The PDK used here is ASAP7 with modified .lib files: the timing, capacitance and power values were changed, while the .lef, .gds and wire RC files are unchanged. All results below are for the modified .lib, and differ from what the original PDK gives.

### config.mk
export PLATFORM = asap7
export DESIGN_NAME = uart_boot_loader
export DESIGN_NICKNAME = d
export VERILOG_FILES = /design/src/rtl/uart_boot_loader_pkg.sv /design/src/rtl/uart_rx_byte.sv /design/src/rtl/uart_boot_loader.sv
export SDC_FILE = /design/constraint.sdc
export NUM_CORES = 1
export LEC_CHECK = 0
export ABC_AREA = 1
export BC_NLDM_LIB_FILES = /design/modified/asap7sc7p5t_AO_RVT_FF_nldm_211120.lib /design/modified/asap7sc7p5t_INVBUF_RVT_FF_nldm_220122.lib /design/modified/asap7sc7p5t_OA_RVT_FF_nldm_211120.lib /design/modified/asap7sc7p5t_SIMPLE_RVT_FF_nldm_211120.lib /design/modified/asap7sc7p5t_SEQ_RVT_FF_nldm_220123.lib
export BUFFER_PORTS_ARGS = -buffer_cell BUFx4_ASAP7_75t_R
export CAP_MARGIN = 10
export CORE_MARGIN = 1
export CORE_UTILIZATION = 48
export CORNER = BC
export CTS_BUF_LIST = BUFx16f_ASAP7_75t_R
export DETAILED_ROUTE_END_ITERATION = 8
export PLACE_DENSITY = 0.68
export SKIP_LAST_GASP = 1
export SLEW_MARGIN = 10
export SYNTH_ARGS = -nofsm -noshare
export SYNTH_HDL_FRONTEND = slang
export SYNTH_SLANG_ARGS = --single-unit
### constraint.sdc
# times in ps, capacitances in fF
create_clock -name clk -period 470 [get_ports clk]
set_clock_uncertainty 10 [all_clocks]
set_input_delay 94 -clock clk [delete_from_list [all_inputs] [get_ports clk]]
set_output_delay 94 -clock clk [all_outputs]
set_load 1 [all_outputs]
### src/rtl/uart_boot_loader_pkg.sv
// Shared IO constants for the boot path: UART bit timing, boot header layout,
// and the state encodings used by the loader FSM and its UART receiver.
package uart_boot_loader_pkg;

  // UART framing: 8N1, 921600 baud from a 50 MHz clock.
  localparam int unsigned UART_DEFAULT_CLK_PER_BAUD = 54;
  localparam int unsigned UART_DATA_BITS            = 8;

  // Boot image header: little-endian 32-bit byte count.
  localparam int unsigned BOOT_LEN_BYTES            = 4;

  typedef enum logic [2:0] {
    ST_RECV_LEN,
    ST_RECV_DATA,
    ST_WRITE,
    ST_DONE,
    ST_ERROR
  } boot_state_e;

  typedef enum logic [1:0] {
    RX_IDLE,
    RX_START,
    RX_DATA,
    RX_STOP
  } rx_state_e;

endpackage

### src/rtl/uart_rx_byte.sv
// 8N1 UART byte receiver, oversampled by the system clock.
// Ports:
//   clk, reset    : rising-edge clock, synchronous active-high reset
//   rx_async      : raw UART RX line (idle high), synchronized internally
//   byte_valid    : one-cycle pulse for each byte with a good stop bit
//   byte_data     : received byte, stable from byte_valid until the next byte
//   frame_error   : one-cycle pulse when a stop bit is sampled low
module uart_rx_byte
  import uart_boot_loader_pkg::*;
#(
  parameter int unsigned CLK_PER_BAUD = UART_DEFAULT_CLK_PER_BAUD
) (
  input  logic       clk,
  input  logic       reset,
  input  logic       rx_async,
  output logic       byte_valid,
  output logic [7:0] byte_data,
  output logic       frame_error
);

  localparam logic [15:0] HALF_M1 = 16'(CLK_PER_BAUD / 2 - 1);
  localparam logic [15:0] FULL_M1 = 16'(CLK_PER_BAUD - 1);

  rx_state_e   state_q, state_d;
  logic        sync1_q, sync2_q, prev_q;
  logic [15:0] cnt_q, cnt_d;
  logic [2:0]  bit_q, bit_d;
  logic [7:0]  shift_q, shift_d;
  logic        valid_q, valid_d;
  logic        ferr_q, ferr_d;

  always_comb begin
    state_d = state_q;
    cnt_d   = cnt_q;
    bit_d   = bit_q;
    shift_d = shift_q;
    valid_d = 1'b0;
    ferr_d  = 1'b0;
    case (state_q)
      RX_IDLE: begin
        cnt_d = '0;
        bit_d = '0;
        if (prev_q && !sync2_q) state_d = RX_START;
      end
      RX_START: begin
        cnt_d = cnt_q + 16'd1;
        if (cnt_q == HALF_M1) begin
          cnt_d   = '0;
          // A glitch that is high again at mid-start is dropped silently.
          state_d = sync2_q ? RX_IDLE : RX_DATA;
        end
      end
      RX_DATA: begin
        cnt_d = cnt_q + 16'd1;
        if (cnt_q == FULL_M1) begin
          cnt_d   = '0;
          shift_d = {sync2_q, shift_q[7:1]};
          bit_d   = bit_q + 3'd1;
          if (bit_q == 3'd7) state_d = RX_STOP;
        end
      end
      RX_STOP: begin
        cnt_d = cnt_q + 16'd1;
        if (cnt_q == FULL_M1) begin
          state_d = RX_IDLE;
          valid_d = sync2_q;
          ferr_d  = !sync2_q;
        end
      end
      default: state_d = RX_IDLE;
    endcase
  end

  always_ff @(posedge clk) begin
    if (reset) begin
      state_q <= RX_IDLE;
      sync1_q <= 1'b1;
      sync2_q <= 1'b1;
      prev_q  <= 1'b1;
      cnt_q   <= '0;
      bit_q   <= '0;
      shift_q <= '0;
      valid_q <= 1'b0;
      ferr_q  <= 1'b0;
    end else begin
      state_q <= state_d;
      sync1_q <= rx_async;
      sync2_q <= sync1_q;
      prev_q  <= sync2_q;
      cnt_q   <= cnt_d;
      bit_q   <= bit_d;
      shift_q <= shift_d;
      valid_q <= valid_d;
      ferr_q  <= ferr_d;
    end
  end

  assign byte_valid  = valid_q;
  assign byte_data   = shift_q;
  assign frame_error = ferr_q;

endmodule

### src/rtl/uart_boot_loader.sv
// UART boot loader: receives a length-prefixed image over UART and writes it
// word by word into instruction memory, holding the core in reset until done.
// Ports:
//   clk, reset  : rising-edge clock, synchronous active-high reset
//   io_input_rx : UART RX line (8N1, idle high, asynchronous)
//   en, we      : memory write enable and byte-lane write mask
//   addr, din   : word-aligned byte address and write data (0 when en=0)
//   core_reset  : high until the whole image is written
//   load_done   : image fully written
//   load_error  : oversize header or framing error (sticky until reset)
module uart_boot_loader
  import uart_boot_loader_pkg::*;
#(
  parameter int unsigned WORD_WIDTH_IN_BYTE         = 4,
  parameter int unsigned UART_INTERNAL_CLK_PER_BAUD = UART_DEFAULT_CLK_PER_BAUD,
  parameter logic [31:0] INST_START_ADDR            = 32'h0,
  parameter int unsigned MAX_PROGRAM_BYTES          = 65536,
  localparam int unsigned WORD_WIDTH_IN_BIT         = 8 * WORD_WIDTH_IN_BYTE
) (
  input  logic                          clk,
  input  logic                          reset,
  input  logic                          io_input_rx,
  output logic                          en,
  output logic [WORD_WIDTH_IN_BYTE-1:0] we,
  output logic [31:0]                   addr,
  output logic [WORD_WIDTH_IN_BIT-1:0]  din,
  output logic                          core_reset,
  output logic                          load_done,
  output logic                          load_error
);

  logic       byte_valid, frame_error;
  logic [7:0] byte_data;

  uart_rx_byte #(
    .CLK_PER_BAUD (UART_INTERNAL_CLK_PER_BAUD)
  ) u_rx (
    .clk         (clk),
    .reset       (reset),
    .rx_async    (io_input_rx),
    .byte_valid  (byte_valid),
    .byte_data   (byte_data),
    .frame_error (frame_error)
  );

  boot_state_e                   state_q, state_d;
  logic [31:0]                   len_q, len_d;
  logic [1:0]                    hdr_cnt_q, hdr_cnt_d;
  logic [31:0]                   byte_cnt_q, byte_cnt_d;
  logic [31:0]                   word_idx_q, word_idx_d;
  logic [WORD_WIDTH_IN_BIT-1:0]  asm_q, asm_d;
  logic [WORD_WIDTH_IN_BYTE-1:0] mask_q, mask_d;
  logic                          pend_q, pend_d;
  logic [7:0]                    pend_data_q, pend_data_d;

  logic        in_valid;
  logic [7:0]  in_data;
  logic [31:0] lane;

  // A byte landing during the one-cycle WRITE is parked and consumed next.
  assign in_valid = byte_valid | pend_q;
  assign in_data  = pend_q ? pend_data_q : byte_data;
  assign lane     = byte_cnt_q % 32'(WORD_WIDTH_IN_BYTE);

  always_comb begin
    state_d     = state_q;
    len_d       = len_q;
    hdr_cnt_d   = hdr_cnt_q;
    byte_cnt_d  = byte_cnt_q;
    word_idx_d  = word_idx_q;
    asm_d       = asm_q;
    mask_d      = mask_q;
    pend_d      = 1'b0;
    pend_data_d = pend_data_q;
    case (state_q)
      ST_RECV_LEN: begin
        if (frame_error) begin
          state_d = ST_ERROR;
        end else if (in_valid) begin
          len_d     = {in_data, len_q[31:8]};
          hdr_cnt_d = hdr_cnt_q + 2'd1;
          if (hdr_cnt_q == 2'd3) begin
            byte_cnt_d = '0;
            word_idx_d = '0;
            asm_d      = '0;
            mask_d     = '0;
            if (len_d == 32'd0)                            state_d = ST_DONE;
            else if (len_d > 32'(MAX_PROGRAM_BYTES))        state_d = ST_ERROR;
            else                                           state_d = ST_RECV_DATA;
          end
        end
      end
      ST_RECV_DATA: begin
        if (frame_error) begin
          state_d = ST_ERROR;
        end else if (in_valid) begin
          for (int unsigned k = 0; k < WORD_WIDTH_IN_BYTE; k++) begin
            if (lane == k) begin
              asm_d[8*k +: 8] = in_data;
              mask_d[k]       = 1'b1;
            end
          end
          byte_cnt_d = byte_cnt_q + 32'd1;
          if (lane == 32'(WORD_WIDTH_IN_BYTE - 1) || byte_cnt_q == len_q - 32'd1)
            state_d = ST_WRITE;
        end
      end
      ST_WRITE: begin
        if (byte_valid) begin
          pend_d      = 1'b1;
          pend_data_d = byte_data;
        end
        word_idx_d = word_idx_q + 32'd1;
        asm_d      = '0;
        mask_d     = '0;
        if (frame_error)              state_d = ST_ERROR;
        else if (byte_cnt_q == len_q) state_d = ST_DONE;
        else                          state_d = ST_RECV_DATA;
      end
      default: ; // DONE and ERROR hold until reset
    endcase
  end

  always_ff @(posedge clk) begin
    if (reset) begin
      state_q     <= ST_RECV_LEN;
      len_q       <= '0;
      hdr_cnt_q   <= '0;
      byte_cnt_q  <= '0;
      word_idx_q  <= '0;
      asm_q       <= '0;
      mask_q      <= '0;
      pend_q      <= 1'b0;
      pend_data_q <= '0;
    end else begin
      state_q     <= state_d;
      len_q       <= len_d;
      hdr_cnt_q   <= hdr_cnt_d;
      byte_cnt_q  <= byte_cnt_d;
      word_idx_q  <= word_idx_d;
      asm_q       <= asm_d;
      mask_q      <= mask_d;
      pend_q      <= pend_d;
      pend_data_q <= pend_data_d;
    end
  end

  always_comb begin
    en   = 1'b0;
    we   = '0;
    addr = '0;
    din  = '0;
    if (state_q == ST_WRITE) begin
      en   = 1'b1;
      we   = mask_q;
      addr = INST_START_ADDR + 32'(word_idx_q * 32'(WORD_WIDTH_IN_BYTE));
      din  = asm_q;
    end
  end

  assign core_reset = (state_q != ST_DONE);
  assign load_done  = (state_q == ST_DONE);
  assign load_error = (state_q == ST_ERROR);

endmodule

### asap7_excerpts/config.mk
# Some lines of asap7/config.mk
# The design's config.mk overrides what is set with ?=.
export DONT_USE_CELLS          = *x1p*_ASAP7* *xp*_ASAP7*
export DONT_USE_CELLS          += SDF* ICG*
export PLACE_DENSITY ?= 0.60
export MIN_ROUTING_LAYER       ?= M2
export MIN_CLK_ROUTING_LAYER   ?= M4
export MAX_ROUTING_LAYER       ?= M7
### asap7_excerpts/tech.lef
# Some lines of asap7/lef/asap7_tech_1x_201209.lef
LAYER M2
  TYPE ROUTING ;
  DIRECTION HORIZONTAL ;
  WIDTH 0.018 ;
  PITCH 0.045 0.036 ;
END M2
LAYER M3
  TYPE ROUTING ;
  DIRECTION VERTICAL ;
  PITCH 0.036 ;
  WIDTH 0.018 ;
END M3
LAYER M4
  TYPE ROUTING ;
  DIRECTION HORIZONTAL ;
  PITCH 0.048 ;
  WIDTH 0.024 ;
END M4
LAYER M5
  TYPE ROUTING ;
  DIRECTION VERTICAL ;
  PITCH 0.048 ;
  WIDTH 0.024 ;
END M5
LAYER M6
  TYPE ROUTING ;
  DIRECTION HORIZONTAL ;
  PITCH 0.064 ;
  WIDTH 0.032 ;
END M6
LAYER M7
  TYPE ROUTING ;
  DIRECTION VERTICAL ;
  PITCH 0.064 ;
  WIDTH 0.032 ;
  TYPE ROUTING ;
  DIRECTION VERTICAL ;
END M7
# Some lines of asap7/lef/asap7sc7p5t_28_R_1x_220121a.lef
SITE asap7sc7p5t
  CLASS CORE ;
  SIZE 0.054 BY 0.270 ;
END asap7sc7p5t
### asap7_excerpts/setRC.tcl
# Some lines of asap7/setRC.tcl
# kohm/um and fF/um, for estimates until the routed wires are extracted.
set_layer_rc -layer M2 -resistance 4.62311E-02 -capacitance 1.84542E-01
set_layer_rc -layer M3 -resistance 3.63251E-02 -capacitance 1.53955E-01
set_layer_rc -layer M4 -resistance 2.03083E-02 -capacitance 1.89434E-01
set_layer_rc -layer M5 -resistance 1.93005E-02 -capacitance 1.71593E-01
set_layer_rc -layer M6 -resistance 1.18619E-02 -capacitance 1.76146E-01
set_layer_rc -layer M7 -resistance 1.25311E-02 -capacitance 1.47030E-01
set_wire_rc -signal -resistance 3.23151E-02 -capacitance 1.73323E-01
set_wire_rc -clock -resistance 5.13971E-02 -capacitance 1.44549E-01
### asap7_excerpts/modified/cells.lib
/* modified .lib (not the original values) */
/* An excerpt, not the whole library; the values are the modified ones that the flow read. It holds,
   for a selection of cell families, the type with the most instances after synthesis (run 1). It
   also covers part of the worst setup path after synthesis (run 1). Some of that path's arcs have
   their delay table, with only the index points near the path's slews and loads. The other tables
   are samples, cut to their first index points. All files have the units and conditions of the
   first. Other cells, attributes and tables are omitted. */
/* /design/modified/asap7sc7p5t_AO_RVT_FF_nldm_211120.lib (modified) */
library (asap7sc7p5t_AO_RVT_FF_nldm_211120) {
  delay_model : table_lookup;
  capacitive_load_unit (1,ff);
  leakage_power_unit : "1pW";
  time_unit : "1ps";
  voltage_unit : "1V";
  input_threshold_pct_fall : 50;
  input_threshold_pct_rise : 50;
  nom_voltage : 0.77;
  output_threshold_pct_fall : 50;
  output_threshold_pct_rise : 50;
  slew_lower_threshold_pct_fall : 10;
  slew_lower_threshold_pct_rise : 10;
  slew_upper_threshold_pct_fall : 90;
  slew_upper_threshold_pct_rise : 90;
  lu_table_template (delay_template_7x7_x1) {
    variable_1 : input_net_transition;
    variable_2 : total_output_net_capacitance;
  }
  cell (AO21x1_ASAP7_75t_R) {
    area : 0.08748;
    leakage_power () {
      value : 147.627;
    }
    pin (Y) {
      direction : output;
      function : "(A1 * A2) + (B)";
      timing () {
        related_pin : "A1";
        timing_sense : positive_unate;
        timing_type : combinational;
        cell_rise (delay_template_7x7_x1) {
          index_1 ("5, 10");
          index_2 ("0.72, 1.44");
          values ( \
            "18.8274, 22.3007", \
            "20.168, 23.6469" \
          );
        }
      }
    }
    pin (A1) {
      direction : input;
      capacitance : 0.80601;
      rise_capacitance : 0.80601;
      fall_capacitance : 0.795076;
    }
    pin (A2) {
      direction : input;
      capacitance : 0.824425;
      rise_capacitance : 0.824425;
      fall_capacitance : 0.824201;
    }
    pin (B) {
      direction : input;
      capacitance : 0.824802;
      rise_capacitance : 0.814863;
      fall_capacitance : 0.824802;
    }
  }
}
/* /design/modified/asap7sc7p5t_INVBUF_RVT_FF_nldm_220122.lib (modified) */
library (asap7sc7p5t_INVBUF_RVT_FF_nldm_211120) {
  lu_table_template (delay_template_7x7_x1) {
    variable_1 : input_net_transition;
    variable_2 : total_output_net_capacitance;
  }
  cell (BUFx2_ASAP7_75t_R) {
    area : 0.0729;
    leakage_power () {
      value : 223.535;
    }
    pin (Y) {
      direction : output;
      function : "A";
      timing () {
        related_pin : "A";
        timing_sense : positive_unate;
        timing_type : combinational;
        cell_fall (delay_template_7x7_x1) {
          index_1 ("20, 40, 80");
          index_2 ("5.76, 11.52, 23.04");
          values ( \
            "46.1615, 59.3361, 85.0565", \
            "55.7365, 69.0841, 94.8374", \
            "68.9393, 82.6566, 108.342" \
          );
        }
      }
    }
    pin (A) {
      direction : input;
      capacitance : 0.623205;
      rise_capacitance : 0.623205;
      fall_capacitance : 0.622842;
    }
  }
  cell (INVx1_ASAP7_75t_R) {
    area : 0.04374;
    leakage_power () {
      value : 41.0964;
    }
    pin (Y) {
      direction : output;
      function : "!A";
      timing () {
        related_pin : "A";
        timing_sense : negative_unate;
        timing_type : combinational;
        cell_fall (delay_template_7x7_x1) {
          index_1 ("20, 40, 80");
          index_2 ("0.72, 1.44, 2.88");
          values ( \
            "13.0969, 17.882, 25.2717", \
            "16.4578, 22.9094, 32.902", \
            "20.4267, 29.084, 42.277" \
          );
        }
      }
    }
    pin (A) {
      direction : input;
      capacitance : 0.895668;
      rise_capacitance : 0.895618;
      fall_capacitance : 0.895668;
    }
  }
}
/* /design/modified/asap7sc7p5t_OA_RVT_FF_nldm_211120.lib (modified) */
library (asap7sc7p5t_OA_RVT_FF_nldm_211120) {
  lu_table_template (delay_template_7x7_x1) {
    variable_1 : input_net_transition;
    variable_2 : total_output_net_capacitance;
  }
  power_lut_template (power_template_7x7_x1) {
    variable_1 : input_transition_time;
    variable_2 : total_output_net_capacitance;
  }
  cell (OA21x2_ASAP7_75t_R) {
    area : 0.10206;
    leakage_power () {
      value : 157.463;
    }
    pin (Y) {
      direction : output;
      function : "(A1 * B) + (A2 * B)";
      timing () {
        related_pin : "A1";
        timing_sense : positive_unate;
        timing_type : combinational;
        cell_rise (delay_template_7x7_x1) {
          index_1 ("5, 10, 20");
          index_2 ("1.44, 2.88");
          values ( \
            "16.2535, 18.8833", \
            "17.7722, 20.4027", \
            "20.684, 23.2874" \
          );
        }
      }
      internal_power () {
        related_pin : "B";
        when : "(!A1 * A2)";
        rise_power (power_template_7x7_x1) {
          index_1 ("5, 10");
          index_2 ("1.44, 2.88, 5.76");
          values ( \
            "0.296274, 0.309985, 0.325264", \
            "0.288223, 0.301024, 0.317115" \
          );
        }
      }
    }
    pin (A1) {
      direction : input;
      capacitance : 0.723478;
      rise_capacitance : 0.71384;
      fall_capacitance : 0.723478;
    }
    pin (A2) {
      direction : input;
      capacitance : 0.758733;
      rise_capacitance : 0.758733;
      fall_capacitance : 0.758653;
    }
    pin (B) {
      direction : input;
      capacitance : 0.744496;
      rise_capacitance : 0.744496;
      fall_capacitance : 0.736225;
    }
  }
}
/* /design/modified/asap7sc7p5t_SIMPLE_RVT_FF_nldm_211120.lib (modified) */
library (asap7sc7p5t_SIMPLE_RVT_FF_nldm_250407) {
  lu_table_template (delay_template_7x7) {
    variable_1 : input_net_transition;
    variable_2 : total_output_net_capacitance;
  }
  power_lut_template (power_template_7x7) {
    variable_1 : input_transition_time;
    variable_2 : total_output_net_capacitance;
  }
  cell (AND3x1_ASAP7_75t_R) {
    area : 0.08748;
    cell_leakage_power : 92.8545;
    leakage_power () {
      value : 92.8545;
    }
    pin (Y) {
      direction : output;
      function : "(A * B * C)";
      timing () {
        related_pin : "B";
        timing_sense : positive_unate;
        timing_type : combinational;
        cell_rise (delay_template_7x7) {
          index_1 ("40, 80, 160");
          index_2 ("0.72, 1.44");
          values ( \
            "27.6266, 30.9521", \
            "32.5283, 35.9198", \
            "39.3979, 43.0099" \
          );
        }
      }
    }
    pin (A) {
      direction : input;
      capacitance : 0.646789;
      rise_capacitance : 0.645898;
      fall_capacitance : 0.646789;
    }
    pin (B) {
      direction : input;
      capacitance : 0.606323;
      rise_capacitance : 0.606323;
      fall_capacitance : 0.595263;
    }
    pin (C) {
      direction : input;
      capacitance : 0.638963;
      rise_capacitance : 0.638963;
      fall_capacitance : 0.627143;
    }
  }
  cell (NAND2x1_ASAP7_75t_R) {
    area : 0.08748;
    cell_leakage_power : 160.65;
    leakage_power () {
      value : 160.65;
    }
    pin (Y) {
      direction : output;
      function : "(!A) + (!B)";
      timing () {
        related_pin : "A";
        timing_sense : negative_unate;
        timing_type : combinational;
        cell_rise (delay_template_7x7) {
          index_1 ("5, 10, 20");
          index_2 ("0.72, 1.44, 2.88");
          values ( \
            "10.6243, 13.3674, 18.6995", \
            "12.8698, 15.6292, 20.9977", \
            "16.8432, 20.1265, 25.7067" \
          );
        }
      }
      internal_power () {
        related_pin : "B";
        rise_power (power_template_7x7) {
          index_1 ("5, 10, 20");
          index_2 ("0.72, 1.44, 2.88");
          values ( \
            "0.271942, 0.29732, 0.320541", \
            "0.248027, 0.270045, 0.295656", \
            "0.239572, 0.252744, 0.270416" \
          );
        }
      }
    }
    pin (A) {
      direction : input;
      capacitance : 1.13293;
      rise_capacitance : 1.13293;
      fall_capacitance : 1.09758;
    }
    pin (B) {
      direction : input;
      capacitance : 1.13458;
      rise_capacitance : 1.13289;
      fall_capacitance : 1.13458;
    }
  }
  cell (NOR2x1_ASAP7_75t_R) {
    area : 0.08748;
    cell_leakage_power : 86.2411;
    leakage_power () {
      value : 86.2411;
    }
    pin (Y) {
      direction : output;
      function : "(!A * !B)";
      timing () {
        related_pin : "B";
        timing_sense : negative_unate;
        timing_type : combinational;
        cell_rise (delay_template_7x7) {
          index_1 ("40, 80");
          index_2 ("0.72, 1.44");
          values ( \
            "16.8865, 22.2055", \
            "21.4501, 28.4141" \
          );
        }
      }
    }
    pin (A) {
      direction : input;
      capacitance : 0.947813;
      rise_capacitance : 0.915893;
      fall_capacitance : 0.947813;
    }
    pin (B) {
      direction : input;
      capacitance : 0.960645;
      rise_capacitance : 0.960645;
      fall_capacitance : 0.95894;
    }
  }
  cell (OR4x1_ASAP7_75t_R) {
    area : 0.10206;
    cell_leakage_power : 99.0206;
    leakage_power () {
      value : 99.0206;
    }
    pin (Y) {
      direction : output;
      function : "(A) + (B) + (C) + (D)";
      timing () {
        related_pin : "A";
        timing_sense : positive_unate;
        timing_type : combinational;
        cell_rise (delay_template_7x7) {
          index_1 ("5, 10, 20");
          index_2 ("0.72, 1.44, 2.88");
          values ( \
            "14.9023, 17.9792, 23.7497", \
            "17.0315, 20.1122, 25.8996", \
            "19.9667, 23.1087, 28.9454" \
          );
        }
      }
    }
    pin (A) {
      direction : input;
      capacitance : 0.696346;
      rise_capacitance : 0.696346;
      fall_capacitance : 0.694703;
    }
    pin (B) {
      direction : input;
      capacitance : 0.650464;
      rise_capacitance : 0.638273;
      fall_capacitance : 0.650464;
    }
    pin (C) {
      direction : input;
      capacitance : 0.649074;
      rise_capacitance : 0.635646;
      fall_capacitance : 0.649074;
    }
    pin (D) {
      direction : input;
      capacitance : 0.66827;
      rise_capacitance : 0.65367;
      fall_capacitance : 0.66827;
    }
  }
  cell (TIELOx1_ASAP7_75t_R) {
    area : 0.04374;
    cell_leakage_power : 2.83415;
    leakage_power () {
      value : 2.83415;
    }
    pin (L) {
      direction : output;
      function : "0";
    }
  }
  cell (XNOR2x2_ASAP7_75t_R) {
    area : 0.16038;
    cell_leakage_power : 211.48;
    leakage_power () {
      value : 211.48;
    }
    pin (Y) {
      direction : output;
      function : "(A * B) + (!A * !B)";
      timing () {
        related_pin : "A";
        timing_sense : non_unate;
        timing_type : combinational;
        cell_rise (delay_template_7x7) {
          index_1 ("5, 10");
          index_2 ("1.44, 2.88, 5.76");
          values ( \
            "32.7618, 36.3443, 42.7761", \
            "34.5873, 38.1783, 44.6037" \
          );
        }
      }
    }
    pin (A) {
      direction : input;
      capacitance : 0.963194;
      rise_capacitance : 0.957489;
      fall_capacitance : 0.963194;
    }
    pin (B) {
      direction : input;
      capacitance : 0.902763;
      rise_capacitance : 0.902763;
      fall_capacitance : 0.817213;
    }
  }
}
/* /design/modified/asap7sc7p5t_SEQ_RVT_FF_nldm_220123.lib (modified) */
library (asap7sc7p5t_SEQ_RVT_FF_nldm_220123) {
  lu_table_template (delay_template_7x7) {
    variable_1 : input_net_transition;
    variable_2 : total_output_net_capacitance;
  }
  power_lut_template (passive_power_template_7x1) {
    variable_1 : input_transition_time;
  }
  cell (DFFHQNx1_ASAP7_75t_R) {
    area : 0.2916;
    leakage_power () {
      value : 322.494;
    }
    pin (QN) {
      direction : output;
      function : "IQN";
      timing () {
        related_pin : "CLK";
        timing_sense : non_unate;
        timing_type : rising_edge;
        cell_rise (delay_template_7x7) {
          index_1 ("5, 10");
          index_2 ("0.72, 1.44");
          values ( \
            "36.1177, 39.6822", \
            "37.8007, 41.3227" \
          );
        }
      }
    }
    pin (CLK) {
      direction : input;
      capacitance : 0.647292;
      rise_capacitance : 0.641637;
      fall_capacitance : 0.647292;
      internal_power () {
        when : "(!D * !QN)";
        fall_power (passive_power_template_7x1) {
          index_1 ("5, 10, 20");
          values ( \
            "0.810231, 0.803691, 0.79787" \
          );
        }
      }
    }
    pin (D) {
      direction : input;
      capacitance : 0.770474;
      rise_capacitance : 0.770474;
      fall_capacitance : 0.767877;
    }
    ff (IQN,IQNN) {
      clocked_on : "CLK";
      next_state : "!D";
    }
  }
}
# results with the modified .lib
---- Word level (Yosys, flattened, before mapping) ----
Cells that the tools add are included.
operators by class
  add/sub/neg operators ................... 6
  magnitude comparators ................... 1
  eq/ne operators ......................... 35
  mux-type cells .......................... 53
  bitwise operators ....................... 5
  reductions and logical operators ........ 25
operators with widths
  operator                 number
  $mux W32                 9
  $pmux W32 S2             2
  $pmux W32 S3             1
  $add A32 B1 Y32 const B  2
  $eq A32 B32 Y1           2
  $logic_not A32 Y1        2
  $pmux W16 S4             1
  $mux W8                  5
  $gt A32 B17 Y1 const B   1
  $mux W16                 2
  $sub A32 B1 Y32 const B  1
  $mux W3                  10
  $reduce_and A7 Y1        4
  $mux W4                  6
  $ne A2 B2 Y1 const B     9
  $add A16 B1 Y16 const B  1
  $eq A16 B5 Y1 const B    1
  $eq A16 B6 Y1 const B    1
  $ne A3 B2 Y1 const B     5
  $mux W2                  7
  $pmux W4 S3              1
  $eq A2 B2 Y1 const B     5
  $ne A2 B1 Y1 const B     5
  $reduce_and A5 Y1        2
  other kinds (25)         40
storage, ports and cells
  flip-flop bits (word level) ............. 180
  input port bits ......................... 3
  output and inout port bits .............. 72
  word-level logic and storage cells ...... 149

---- Longest topological paths before layout ----
Gate-level depths: netlist (run 1).
  depth after elaboration ................. 8
  gate-level depth with buffers ........... 16
  mapped depth without buffers ............ 15

---- Cells and area by module ----
From an unflattened synthesis (run 1), not the netlist that was laid out.
unflattened totals
  cells, all modules ...................... 1298
  area, all modules ....................... 159.214 sq um
by module, submodules not included
  module            instances  cells each  area each (sq um)  seq. area each (sq um)
  uart_boot_loader  1          1095        132.518            41.990
  uart_rx_byte      1          203         26.696             9.914

---- Worst setup path before layout (run 1) ----
Ideal clock, no wire load.
  path type ............................... register to output
  from .................................... reg state_q[0]
  to ...................................... out addr[10]
  data arrival time ....................... 317.4 ps
  required time ........................... 366.0 ps
  setup slack ............................. 48.6 ps
  cell stages (with the launch flop) ...... 8
  path buffers ............................ 4
  path through ............................ DFFHQNx1 -> BUFx2 -> AND3x1 -> BUFx2 -> INVx1 -> BUFx2 -> BUFx2 -> NOR2x1
on the way
  cells in the longest elaborated chain, start to end .. 2
ends and longest elaborated chain
  element                 line                     source
  start, declared         uart_boot_loader.sv:46   boot_state_e state_q, state_d;
  start signal, assigned  uart_boot_loader.sv:136  state_q <= state_d;
  $eq A3 B2 Y1            uart_boot_loader.sv:153  if (state_q == ST_WRITE) begin
  $mux W32                uart_boot_loader.sv:153
  end, declared           uart_boot_loader.sv:25   output logic [31:0] addr,
Every way passes these cells.

---- Final worst setup path (run 1) ----
  from .................................... reg state_q[1]
  to ...................................... out addr[21]
The elaborated chain is that of the path after synthesis.

---- Cells and area after synthesis (run 1), for the excerpt's cell types ----
instances and area
  library cell                   number  area (sq um)
  INVx1                          208     9.098
  DFFHQNx1                       178     51.905
  NAND2x1                        148     12.947
  OA21x2                         129     13.166
  AND3x1                         99      8.661
  NOR2x1                         83      7.261
  BUFx2                          44      3.208
  AO21x1                         39      3.412
  XNOR2x2                        27      4.330
  OR4x1                          12      1.225
  TIELOx1                        1       0.044
  types not in the excerpt (24)  304     34.730
  all cells                      1272    149.984

---- Worst setup path after synthesis (run 1), arc by arc ----
Ideal clock, no wire load.
start of the path
  path type ............................... register to output
  clock arrival at the launching flip-flop .. 0.0 ps
arcs
  library cell  pins       transitions   input slew (ps)  fanout  output load (fF)  cell delay (ps)  output arrival (ps)
  DFFHQNx1      CLK -> QN  rise -> rise  0.0              1       0.62              33.9             33.9
  BUFx2         A -> Y     rise -> rise  12.8             8       6.44              42.9             76.9
  AND3x1        B -> Y     rise -> rise  42.1             1       0.62              27.4             104.3
  BUFx2         A -> Y     rise -> rise  11.5             8       6.98              43.6             147.9
  INVx1         A -> Y     rise -> fall  45.0             2       1.29              22.3             170.2
  BUFx2         A -> Y     fall -> fall  28.1             10      9.43              58.5             228.6
  BUFx2         A -> Y     fall -> fall  50.5             10      9.59              68.2             296.8
  NOR2x1        B -> Y     fall -> rise  52.4             1       1.00              20.6             317.4
end of the path
  data arrival time ....................... 317.4 ps
  required time ........................... 366.0 ps
  setup slack ............................. 48.6 ps

# results with the modified .lib
==> results of run 1 <==
through the flow:
step	instance area, um2	worst slack (ps)	hold WS [ps]	utilization [%]	std cells
floorplan	150	48.6	25.6	-	1273
global placement	158	23.4	25.6	51.3	1434
detailed placement	158	19.5	26.4	51.3	1434
CTS	165	-7.05	21.5	53.4	1465
global route	165	1.89	21.0	53.5	1465
finish	165	12.3	22.3	53.5	1465
worst min path at each step:
stage / startpoint / to / slack (ps) / depth (start not counted)
floorplan: u_rx.sync1_q$_SDFF_PP1_ / u_rx.sync2_q$_SDFF_PP1_ / 26 / 1
global placement: u_rx.sync1_q$_SDFF_PP1_ / u_rx.sync2_q$_SDFF_PP1_ / 26 / 1
detailed placement: u_rx.sync1_q$_SDFF_PP1_ / u_rx.sync2_q$_SDFF_PP1_ / 26 / 1
CTS: io_input_rx / u_rx.sync1_q$_SDFF_PP1_ / 21 / 2
global route: io_input_rx / u_rx.sync1_q$_SDFF_PP1_ / 21 / 2
finish: io_input_rx / u_rx.sync1_q$_SDFF_PP1_ / 22 / 2
per-layer routing:
layer / vias up / track usage [%]
M2: 5663 / 22.5
M4: 45 / 2.61
M5: 0 / 1.54
M3: 429 / 19.0
M1: 4215 / -
M7: - / 0
M6: 0 / 0
layout make-up:
| type | count | area [um2] |
|---|---|---|
| repair buffers | 84 | 8.69 |
| flip-flops and latches | 178 | 51.9 |
| inverters | 209 | 9.29 |
| clock inverters | 14 | 1.08 |
| well taps | 130 | 3.79 |
| clock buffers | 17 | 5.45 |
| fillers | 1628 | 144 |
| tie cells | 2 | 0.0875 |
| multi-input cells | 831 | 84.9 |
power breakdown:
part	switching (mW)	internal, mW
logic	0.0149	0.0103
registers	0.000765	0.629
clock network	0.295	0.352
cell families after synthesis:
family / Yosys count / synth area share, %
AO/OA/AOI/OAI: 272 / 19.3
XOR/XNOR: 46 / 4.95
buffers and inverters: 262 / 8.86
flip-flops: 178 / 34.6
other: 1 / 0.0292
AND/OR/NAND/NOR: 513 / 32.2
worst max-delay path, stage by stage (launching register included):
cell and delay, ps:
DFFHQNx1 52, INVx1 25, AND3x4 43, BUFx6f 49, AND2x2 36, BUFx4 39
flip-flops by register name (all words and copies together) (netlist names):
name	flops
u_rx.byte_valid	1
word_idx_q	30
mask_q	4
pend_data_q	8
byte_cnt_q	32
u_rx.prev_q	1
len_q	32
state_q	3
u_rx.byte_data	8
pend_q	1
u_rx.bit_q	3
u_rx.cnt_q	16
hdr_cnt_q	2
u_rx.state_q	2
u_rx.sync1_q	1
u_rx.sync2_q	1
u_rx.frame_error	1
asm_q	32
layout by cell type, fill, tap and decap left out, types with 3 or more instances in the layout:
cell type / Yosys / routed
AND2x2: 97 / 97
AND2x4: 4 / 4
AND3x1: 99 / 98
AND4x1: 16 / 16
AND5x1: 7 / 7
AO21x1: 39 / 39
AOI21x1: 12 / 12
BUFx16f: 0 / 17
BUFx3: 7 / 7
BUFx4: 0 / 72
BUFx6f: 2 / 5
DFFHQNx1: 178 / 178
INVx1: 208 / 208
INVx3: 1 / 6
INVx4: 0 / 4
INVx5: 0 / 3
NAND2x1: 148 / 148
NAND2x2: 8 / 8
NAND3x1: 13 / 13
NOR2x1: 83 / 83
NOR2x2: 11 / 11
NOR3x1: 5 / 5
OA211x2: 66 / 66
OA21x2: 129 / 129
OAI21x1: 21 / 21
OR2x2: 3 / 3
OR4x1: 12 / 12
OR5x1: 6 / 6
XNOR2x2: 27 / 27
XOR2x2: 16 / 16
repair_timing:
item                                    in CTS  in global routing
pin swaps                                    0                  0
gates resized for setup                      5                  4
endpoints found under the setup margin      65                 71
==> results_tabular.tex, run 1 <==
\begin{tabular}{lr}
\hline
Metric & Value \\
\hline
\multicolumn{2}{l}{\textbf{Detailed routing}} \\
\quad Total wire length after detailed routing & 2960 um \\
\quad WL M4 & between 200 and 250 um \\
\quad Total number of vias & $\sim$10k \\
\quad Routed length per instance & just over 2 um \\
\quad Routed M3 length & about 1500 um \\
\quad Vias per std cell & a little over 7 \\
\quad Top routing layer in use & M5 \\
\quad Number of design rule violations left after detail routing & 0 \\
\quad Drt initial violations & approximately 150 \\
\quad Antenna Violating Nets Remaining & 0 \\
\quad Post-route M2 wirelength & $\sim$1200 um \\
\quad Pre-Repair DR Iteration Count & 5 \\
\multicolumn{2}{l}{\textbf{Placed design}} \\
\quad Final RePlAce weighted congestion & about 0.59 \\
\quad Input/output buffers & 72 \\
\quad HPWL Detailed & between 2000 and 2500 um \\
\multicolumn{2}{l}{\textbf{Synthesis}} \\
\quad Sequential share of the synthesized area & 34.6\% \\
\quad Async set-or-reset flop fraction in the synthesized netlist & 0\% \\
\quad Share of the synthesized area in the top cell type & roughly a third \\
\quad Synthesized area per cell & 0.118 um2 \\
\quad Cells taking the most area after synthesis & DFFHQNx1 35\%, OA21x2 8.8\%, NAND2x1 8.6\% \\
\quad Combined area of all synthesized cells & 150 um2 \\
\quad Top FF cell, synth & DFFHQNx1 \\
\quad Most repeated cell in the gate-level netlist after synthesis & INVx1 \\
\quad Synth top cells by count & 208 x INVx1, 178 x DFFHQNx1, 148 x NAND2x1 \\
\quad Number of instances in the synthesized netlist & approximately 1.3k \\
\quad Synthesized flop and latch total & 178 \\
\quad Yosys top cell by area & DFFHQNx1 \\
\quad Yosys Warn Count & 1 \\
\quad Distinct cell type count of the synthesized netlist & 35 \\
\multicolumn{2}{l}{\textbf{Power and ir drop}} \\
\quad PD cells & 7890 nW/um2 \\
\quad Leakage Power & around 220 nW \\
\quad Largest voltage drop on the vdd net & approximately 4.9 mV \\
\quad Tot Pwr & between 1 and 1.5 mW \\
\multicolumn{2}{l}{\textbf{GRT}} \\
\quad Maximum number of pins on one net before global-route repair & 41 \\
\quad Global-route wire length before repair & roughly 4700 um \\
\quad Vias in the first global route & about 9.4k \\
\quad Global-route total usage across every layer & under 10\% \\
\quad GRT Residual Overflow & 0 \\
\multicolumn{2}{l}{\textbf{STA}} \\
\quad Max transition margin & a little over a third \\
\quad Number of setup violations in the final report & 0 \\
\quad Setup tns final & 0 ps \\
\quad Final Max Slew Viols & 0 \\
\quad Share of the clock period used by the worst path after layout & a little over nine tenths \\
\quad Shortest period the worst path allows & 458 ps \\
\quad Unrepaired setup endpoints after global routing & false \\
\quad Slew at the pin closest to its max-slew limit & a little over 200 ps \\
\quad Hold Violations, Final & 0 \\
\quad Peak Freq & around 2200 MHz \\
\multicolumn{2}{l}{\textbf{Clock tree}} \\
\quad Count of hold buffers inserted by post-cts repair & 0 \\
\quad TritonCTS Buffers & 17 \\
\quad Post-CTS repair timing setup buffer count & 0 \\
\quad CTS Buffer Depth & 2 \\
\quad TritonCTS clock tree & done \\
\quad Clk slew on worst S/H paths & about 25 ps \\
\quad Clock tree root buffer cell & BUFx16f \\
\quad H-Tree Level Count & 4 \\
\quad Sinks on the clock net & approximately 180 \\
\quad Source-to-sink clock delay at the later pin of the worst-skew pair & around 100 ps \\
\multicolumn{2}{l}{\textbf{Floorplan}} \\
\quad Die outline width & slightly below 20 um \\
\quad Initial Utilization & between 40\% and 50\% \\
\quad Area enclosed by the die boundary & slightly below 400 um2 \\
\quad Number of placed I/O pins & 75 \\
\quad Total number of placement rows & 65 \\
\quad Core outline area & 309 um2 \\
\quad Die Y-Extent & 19.7 um \\
\multicolumn{2}{l}{\textbf{Critical path}} \\
\quad Critical path launch point type & register \\
\quad Logic depth of the worst register-to-register path & 7 \\
\quad Worst r2r dst & len\_q[3]\$\_SDFFE\_PP0P\_ \\
\quad Origin of the critical flop-to-flop path & state\_q[2]\$\_SDFFE\_PP0P\_ \\
\quad R2r setup slk & $\sim$30 ps \\
\quad Critical path data arrival time & 354 ps \\
\quad Critical path type & reg2out \\
\quad Crit path from & state\_q[1]\$\_SDFFE\_PP0P\_ \\
\quad Termination of the worst setup path & addr[21] \\
\quad Largest fanout on the critical path & 28 \\
\quad Required arrival time at the worst endpoint & about 370 ps \\
\quad Crit end category & output pin \\
\multicolumn{2}{l}{\textbf{Finish}} \\
\quad Post-synthesis to final-layout area growth & 10.1\% \\
\quad \# nets final & around 1.3k \\
\quad Fraction of final layout cells sized beyond drive strength 1 & a little over a third \\
\quad ANT cells & 0 \\
\multicolumn{2}{l}{\textbf{Job}} \\
\quad Count of maximum capacitance violations & 0 \\
\multicolumn{2}{l}{\textbf{Run status}} \\
\quad Result of the run & completed \\
\multicolumn{2}{l}{\textbf{Hold path}} \\
\quad Classification of the worst-slack hold path & in2reg \\
\hline
\end{tabular}
No activity file was read; power rests on OpenSTA's default activity.
==> run 2, diff against run 1 <==
--- a/config.mk
+++ b/config.mk
@@ -10,4 +10,5 @@
 export BUFFER_PORTS_ARGS = -buffer_cell BUFx4_ASAP7_75t_R
 export CAP_MARGIN = 10
+export CORE_ASPECT_RATIO = 1.2
 export CORE_MARGIN = 1
 export CORE_UTILIZATION = 48
@@ -16,4 +17,5 @@
 export DETAILED_ROUTE_END_ITERATION = 8
 export PLACE_DENSITY = 0.68
+export RECOVER_POWER = 25
 export SKIP_LAST_GASP = 1
 export SLEW_MARGIN = 10
--- a/constraint.sdc
+++ b/constraint.sdc
@@ -4,3 +4,3 @@
 set_input_delay 94 -clock clk [delete_from_list [all_inputs] [get_ports clk]]
 set_output_delay 94 -clock clk [all_outputs]
-set_load 1 [all_outputs]
+set_load 10 [all_outputs]
# results with the modified .lib
==> run 2 against run 1 <==
Net effect:
- total power rose by 1.7%
- global-route usage rose by 0.22 points
- non-clock buffer count rose by 2
- sequential share of layout area fell by 0.18 points
- sequential cell count did not move
- clock power rose by 3%
- final area rose by 0.59%
- wire length rose by 3.3%
- final cell count rose by 1.0%
- critical endpoint is now din[0]
- largest cell class unchanged
==> results_tabular.tex, run 2 (synthesized netlist as in run 1, its figures left out) <==
\begin{tabular}{lr}
\hline
Metric & Value \\
\hline
\multicolumn{2}{l}{\textbf{Clock tree}} \\
\quad CTS Buffer Depth & 2 \\
\quad H-Tree Level Count & 4 \\
\quad Post-CTS repair timing setup buffer count & 0 \\
\quad TritonCTS clock tree & done \\
\quad Source-to-sink clock delay at the later pin of the worst-skew pair & 101 ps \\
\quad Clock tree root buffer cell & BUFx16f \\
\quad Sinks on the clock net & roughly 180 \\
\quad Clk slew on worst S/H paths & about 24 ps \\
\quad TritonCTS Buffers & 17 \\
\multicolumn{2}{l}{\textbf{STA}} \\
\quad Final hold slack & between 20 and 25 ps \\
\quad Hold Violations, Final & 0 \\
\quad Peak Freq & around 2200 MHz \\
\quad Slew at the pin closest to its max-slew limit & roughly 250 ps \\
\quad Max transition margin & a little under a quarter \\
\quad Number of setup violations in the final report & 0 \\
\quad Unrepaired setup endpoints after global routing & true \\
\quad Setup tns final & 0 ps \\
\quad Share of the clock period used by the worst path after layout & between 90\% and 100\% \\
\quad Shortest period the worst path allows & approximately 460 ps \\
\quad Final Max Slew Viols & 0 \\
\multicolumn{2}{l}{\textbf{Finish}} \\
\quad ANT cells & 0 \\
\quad Core utilization of the finished layout & 53.9\% \\
\quad Registers with the most flip-flops & asm\_q x32, byte\_cnt\_q x32, len\_q x32 \\
\quad Commonest non-fill, non-tap cells in the layout & 208 x INVx1, 178 x DFFHQNx1, 148 x NAND2x1, 129 x OA21x2, 98 x AND3x1 \\
\quad Storage cell area & between 50 and 60 um2 \\
\quad Fraction of final layout cells sized beyond drive strength 1 & between 30\% and 40\% \\
\quad Post-route non-filler standard cell count & 1480 \\
\quad Most common cell after layout, fill and taps aside & INVx1 \\
\quad Number of inserted filler cells in the final layout & between 1.5k and 2k \\
\quad Area occupied by multi-input gates & 84.9 um2 \\
\quad Post-route cell area & about 170 um2 \\
\quad \# nets final & between 1k and 1.5k \\
\quad Post-synthesis to final-layout area growth & 10.8\% \\
\multicolumn{2}{l}{\textbf{Detailed routing}} \\
\quad Total wire length after detailed routing & between 3000 and 4000 um \\
\quad Routed M3 length & about 1600 um \\
\quad Antenna Violating Nets Remaining & 0 \\
\quad Pre-Repair DR Iteration Count & 4 \\
\quad Vias per std cell & 6.98 \\
\quad Routed length per instance & 2.07 um \\
\quad Drt initial violations & about 230 \\
\quad WL M4 & about 200 um \\
\quad Total number of vias & slightly above 10k \\
\quad Post-route M2 wirelength & 1220 um \\
\quad Number of design rule violations left after detail routing & 0 \\
\multicolumn{2}{l}{\textbf{GRT}} \\
\quad Vias in the first global route & roughly 9.4k \\
\quad Maximum number of pins on one net before global-route repair & 40 \\
\quad Global-route total usage across every layer & 9.66\% \\
\quad GRT Residual Overflow & 0 \\
\quad Global-route wire length before repair & just under 5000 um \\
\multicolumn{2}{l}{\textbf{Floorplan}} \\
\quad Die outline width & $\sim$18 um \\
\quad Core outline area & 308 um2 \\
\quad Total number of placement rows & 71 \\
\quad Die Y-Extent & 21.4 um \\
\quad Initial Utilization & approximately half \\
\quad Number of placed I/O pins & between 70 and 80 \\
\quad Area enclosed by the die boundary & 387 um2 \\
\multicolumn{2}{l}{\textbf{Critical path}} \\
\quad Critical path launch point type & register \\
\quad Worst path max stage delay & $\sim$65 ps \\
\quad R2r setup slk & approximately 32 ps \\
\quad Termination of the worst setup path & din[0] \\
\quad Worst path buffer plus inverter count & 2 \\
\quad Largest fanout on the critical path & 32 \\
\quad Crit end category & output pin \\
\quad Origin of the critical flop-to-flop path & len\_q[5]\$\_SDFFE\_PP0P\_ \\
\quad Critical-path cell with the highest stage delay & DFFHQNx1 \\
\quad Logic depth of the worst register-to-register path & 15 \\
\quad Crit path from & state\_q[0]\$\_SDFFE\_PP0P\_ \\
\quad Critical path type & reg2out \\
\quad Top delay family on crit path & buffers and inverters \\
\quad Worst r2r dst & state\_q[1]\$\_SDFFE\_PP0P\_ \\
\quad Critical path data arrival time & around 360 ps \\
\quad Required arrival time at the worst endpoint & between 300 and 400 ps \\
\quad Ordered list of cells on the worst path & AND3x4, BUFx12f, AND2x2, BUFx4 \\
\quad Total stage count of the critical path & 4 \\
\multicolumn{2}{l}{\textbf{Placed design}} \\
\quad Post-Place Cell Area & about 160 um2 \\
\quad Final RePlAce weighted congestion & just under 0.6 \\
\quad Input/output buffers & 72 \\
\quad HPWL Detailed & about 2300 um \\
\quad Total placed cells including tap cells & 1448 \\
\multicolumn{2}{l}{\textbf{Power and ir drop}} \\
\quad Combinational cell fraction of total power & 2.0\% \\
\quad Largest voltage drop on the vdd net & 4.43 mV \\
\quad Net switching power & between 300 and 400 uW \\
\quad Internal power & roughly 1000 uW \\
\quad Clk pwr share & between 50\% and 60\% \\
\quad Sequential share of power & between 40\% and 50\% \\
\quad Leakage Power & $\sim$220 nW \\
\quad Switching share of total power & between 20\% and 30\% \\
\quad PD cells & approximately 8000 nW/um2 \\
\multicolumn{2}{l}{\textbf{Job}} \\
\quad Count of maximum capacitance violations & 0 \\
\multicolumn{2}{l}{\textbf{Run status}} \\
\quad Result of the run & completed \\
\multicolumn{2}{l}{\textbf{Hold path}} \\
\quad Classification of the worst-slack hold path & in2reg \\
\hline
\end{tabular}
[run 2: changes by cell type in the layout (fill, tap and decap cells not counted), sizes merged]
cell	change
CKINVDC	+1
BUF	+2
[run 2: power by group through the flow]
stage	clock, mW	combinational [mW]	sequential [mW]
after global routing	0.691	0.0274	0.630
after global placement	0	0.0262	0.656
after detailed placement	0	0.0264	0.656
after floorplan	0	0.0235	0.656
final	0.668	0.0262	0.630
after CTS	0.675	0.0264	0.630
[run 2: per-layer routing]
layer / vias up / part of all wire, % / track usage, %
M1: 4222 / - / -
M2: 5610 / 40 / 22.0
M3: 446 / 52 / 20.7
M4: 56 / 6.6 / 2.25
M5: 0 / 1.3 / 1.64
M6: 0 / 0 / 0
M7: - / 0 / 0
[run 2: final cells by class]
class / count / area share (%)
sequential: 178 / 31.2
inverter: 209 / 5.57
clock inverter: 15 / 0.904
tie: 2 / 0.0527
tap: 142 / 2.49
timing repair buffer: 86 / 5.37
clock buffer: 17 / 3.28
multi-input combinational: 831 / 51.1
[run 2: how the worst min path moves through the flow]
stage	startpoint	end	slack [ps]	depth (start not counted)
global route	io_input_rx	u_rx.sync1_q$_SDFF_PP1_	24	2
floorplan	u_rx.sync1_q$_SDFF_PP1_	u_rx.sync2_q$_SDFF_PP1_	26	1
global placement	u_rx.sync1_q$_SDFF_PP1_	u_rx.sync2_q$_SDFF_PP1_	26	1
finish	io_input_rx	u_rx.sync1_q$_SDFF_PP1_	25	2
CTS	io_input_rx	u_rx.sync1_q$_SDFF_PP1_	19	2
detailed placement	u_rx.sync1_q$_SDFF_PP1_	u_rx.sync2_q$_SDFF_PP1_	26	1
[run 2: stage by stage]
step                setup WS (ps)  total power, mW
finish                       7.49             1.32
global route                -2.09             1.35
CTS                          3.01             1.33
detailed placement           45.4            0.683
global placement             50.6            0.682
floorplan                    3.46            0.680
[run 2: timing repair]
item	in CTS	in global routing
gates resized for setup	10	1
cloned	0	0
hold buffers	0	0
endpoints found under the setup margin	62	1
==> run 3, diff against run 2 <==
Settings changed: ABC_AREA 1 to default.
# results with the modified .lib
==> run 3 against run 2 <==
Net effect:
- the flow now finishes with violations (setup timing)
- final area decreased by 1.6%
- register-to-register slack lost 37 ps
- critical path type unchanged
- sequential power is essentially flat
- count of clock-buffer cells in the layout stayed put
- critical path depth grew 2
- non-clock buffer count rose by 62
- die area decreased by 6.7%
- final cell count decreased by 10%
- clock power decreased by 3.6%
- sequential share of layout area grew 0.52 points
==> results_tabular.tex, run 3 <==
\begin{tabular}{lr}
\hline
Metric & Value \\
\hline
\multicolumn{2}{l}{\textbf{Clock tree}} \\
\quad H-Tree Level Count & 4 \\
\quad Source-to-sink clock delay at the later pin of the worst-skew pair & about 100 ps \\
\quad CTS Buffer Depth & 2 \\
\quad Sinks on the clock net & $\sim$180 \\
\quad Clock tree root buffer cell & BUFx16f \\
\quad Count of hold buffers inserted by post-cts repair & 0 \\
\quad TritonCTS Buffers & 17 \\
\quad TritonCTS clock tree & done \\
\quad Clk slew on worst S/H paths & approximately 22 ps \\
\multicolumn{2}{l}{\textbf{Synthesis}} \\
\quad Most repeated cell in the gate-level netlist after synthesis & DFFHQNx1 \\
\quad Share of the synthesized area in the top cell type & 37.4\% \\
\quad Top FF cell, synth & DFFHQNx1 \\
\quad Combined area of all synthesized cells & about 140 um2 \\
\quad Number of instances in the synthesized netlist & $\sim$1.1k \\
\quad Async set-or-reset flop fraction in the synthesized netlist & 0\% \\
\quad Synthesized area per cell & 0.128 um2 \\
\quad Synthesized flop and latch total & 178 \\
\quad Yosys top cell by area & DFFHQNx1 \\
\quad Sequential share of the synthesized area & approximately 37\% \\
\quad Yosys Warn Count & 1 \\
\quad Synth top cells by count & 178 x DFFHQNx1, 132 x NAND2x1, 94 x NOR2x1 \\
\quad Distinct cell type count of the synthesized netlist & 31 \\
\quad Cells taking the most area after synthesis & DFFHQNx1 37\%, NAND2x1 8.3\%, XNOR2x2 6.1\% \\
\multicolumn{2}{l}{\textbf{GRT}} \\
\quad M4 track utilization from global routing & 2.25\% \\
\quad GR Layer Usage M3 & between 15 and 20\% \\
\quad Grt M2 use & approximately 22\% \\
\quad Global-route total usage across every layer & 9.58\% \\
\quad Global-route wire length before repair & around 4500 um \\
\quad GRT Residual Overflow & 0 \\
\quad Maximum number of pins on one net before global-route repair & 53 \\
\quad Global route hottest layer & M2 \\
\quad Vias in the first global route & 9054 \\
\multicolumn{2}{l}{\textbf{Floorplan}} \\
\quad Die Y-Extent & about 21 um \\
\quad Total number of placement rows & 68 \\
\quad Core outline area & roughly 280 um2 \\
\quad Area enclosed by the die boundary & roughly 360 um2 \\
\quad Number of placed I/O pins & 75 \\
\quad Initial Utilization & between 40\% and 50\% \\
\quad Die outline width & about 18 um \\
\multicolumn{2}{l}{\textbf{Detailed routing}} \\
\quad Vias per std cell & roughly 7.4 \\
\quad WL M4 & roughly 190 um \\
\quad Routed M3 length & 1490 um \\
\quad Antenna Violating Nets Remaining & 0 \\
\quad Total wire length after detailed routing & between 2000 and 3000 um \\
\quad Post-route M2 wirelength & approximately 1100 um \\
\quad Routed length per instance & 2.16 um \\
\quad Pre-Repair DR Iteration Count & 4 \\
\quad Total number of vias & approximately 10k \\
\quad Drt initial violations & around 230 \\
\quad Number of design rule violations left after detail routing & 0 \\
\multicolumn{2}{l}{\textbf{Run status}} \\
\quad Result of the run & finished, violations left \\
\quad Violated checks & setup timing \\
\multicolumn{2}{l}{\textbf{Finish}} \\
\quad \# nets final & around 1.2k \\
\quad Core utilization of the finished layout & approximately 58\% \\
\quad Commonest non-fill, non-tap cells in the layout & 176 x DFFHQNx1, 132 x NAND2x1, 77 x AND3x1, 75 x NOR2x1, 72 x OA211x2 \\
\quad Registers with the most flip-flops & asm\_q x32, byte\_cnt\_q x32, len\_q x32 \\
\quad Post-synthesis to final-layout area growth & 17.8\% \\
\quad Most common cell after layout, fill and taps aside & DFFHQNx1 \\
\quad ANT cells & 0 \\
\quad Fraction of final layout cells sized beyond drive strength 1 & 36.8\% \\
\quad Storage cell area & a little over 50 um2 \\
\quad Post-route non-filler standard cell count & 1329 \\
\quad Number of inserted filler cells in the final layout & around 1.4k \\
\quad Area occupied by multi-input gates & between 80 and 90 um2 \\
\multicolumn{2}{l}{\textbf{Power and ir drop}} \\
\quad PD cells & between 7000 and 8000 nW/um2 \\
\quad Internal power & roughly 1000 uW \\
\quad Sequential share of power & 48.8\% \\
\quad Switching share of total power & 23.8\% \\
\quad Clk pwr share & about half \\
\quad Leakage Power & between 200 and 250 nW \\
\quad Largest voltage drop on the vdd net & approximately 4.6 mV \\
\quad Combinational cell fraction of total power & between 1 and 1.5\% \\
\quad Net switching power & 307 uW \\
\quad Tot Pwr & 1.29 mW \\
\multicolumn{2}{l}{\textbf{Placed design}} \\
\quad Final RePlAce weighted congestion & between 0.6 and 0.7 \\
\quad Total placed cells including tap cells & 1281 \\
\quad Worst setup slack before clock tree synthesis & about 11 ps \\
\quad HPWL Detailed & between 2000 and 2500 um \\
\quad Input/output buffers & 72 \\
\multicolumn{2}{l}{\textbf{STA}} \\
\quad Number of setup violations in the final report & between 50 and 60 \\
\quad Final worst setup slack & -11.6 ps \\
\quad Shortest period the worst path allows & a little under 500 ps \\
\quad Peak Freq & between 2000 and 2500 MHz \\
\quad Final Max Slew Viols & 0 \\
\quad Max transition margin & a little under two fifths \\
\quad Unrepaired setup endpoints after global routing & true \\
\quad Hold Violations, Final & 0 \\
\quad Share of the clock period used by the worst path after layout & 102\% \\
\quad Slew at the pin closest to its max-slew limit & between 200 and 250 ps \\
\quad Setup tns final & -260 ps \\
\multicolumn{2}{l}{\textbf{Critical path}} \\
\quad Crit end category & output pin \\
\quad Critical path data arrival time & around 380 ps \\
\quad Largest fanout on the critical path & 8 \\
\quad Critical path launch point type & register \\
\quad Critical path type & reg2out \\
\quad Required arrival time at the worst endpoint & between 300 and 400 ps \\
\multicolumn{2}{l}{\textbf{Hold path}} \\
\quad Classification of the worst-slack hold path & in2reg \\
\multicolumn{2}{l}{\textbf{Job}} \\
\quad Count of maximum capacitance violations & 0 \\
\hline
\end{tabular}
## run 3: worst paths after layout
check,startpoint,to,slack [ps],cells after the start
min,io_input_rx,u_rx.sync1_q$_SDFF_PP1_,26,2
max reg2reg,state_q[0]$_SDFFE_PP0P_,byte_cnt_q[31]$_SDFFE_PP0P_,-5,10
min reg2reg,u_rx.sync1_q$_SDFF_PP1_,u_rx.sync2_q$_SDFF_PP1_,26,1
max,state_q[2]$_SDFFE_PP0P_,addr[28],-12,6
## run 3: cell families after synthesis
kind of cell | after synthesis | synth area share, %
other | 1 | 0.0315
AND/OR/NAND/NOR | 527 | 34.6
buffers and inverters | 130 | 5.58
XOR/XNOR | 71 | 8.21
flip-flops | 178 | 37.4
AO/OA/AOI/OAI | 173 | 14.2
## run 3: area by class of cell
class	instances	share of cell area, %
clock inverter	14	0.776
tap	136	2.43
timing repair buffer	148	10.9
multi-input combinational	771	49.1
inverter	63	1.71
sequential	178	31.8
clock buffer	17	3.33
tie	2	0.0535
## run 3: worst max-delay path, cell delays in order, from the launching register on
cell	delay, ps
DFFHQNx2	55
INVx2	15
OR3x4	61
BUFx12f	42
BUFx12f	40
NOR2x1	18
BUFx6f	37
## run 3: power groups by stage
| stage | clock, mW | sequential, mW | combinational (mW) |
|---|---|---|---|
| finish | 0.644 | 0.630 | 0.0168 |
| global route | 0.667 | 0.630 | 0.0176 |
| CTS | 0.650 | 0.630 | 0.0178 |
| detailed placement | 0 | 0.656 | 0.0178 |
| global placement | 0 | 0.656 | 0.0178 |
| floorplan | 0 | 0.656 | 0.0162 |
## run 3: what timing repair did
| item | 4_1_cts | 5_1_grt |
|---|---|---|
| setup buffers | 10 | 2 |
| pin swaps | 2 | 7 |
| cloned | 5 | 0 |
| setup endpoints to repair | 67 | 64 |
| gates resized for setup | 139 | 12 |
## run 3: through the flow
step	hold WS [ps]	instance area, um2
finish	26.2	164
global route	21.3	164
CTS	19.5	163
detailed placement	26.1	151
global placement	25.9	151
floorplan	25.6	139
## run 3: routing by layer
layer,share of wire [%],vias up
M1,-,3911
M2,39,5413
M3,52,419
M4,6.8,78
M5,2.2,0
M6,0,0
M7,0,-
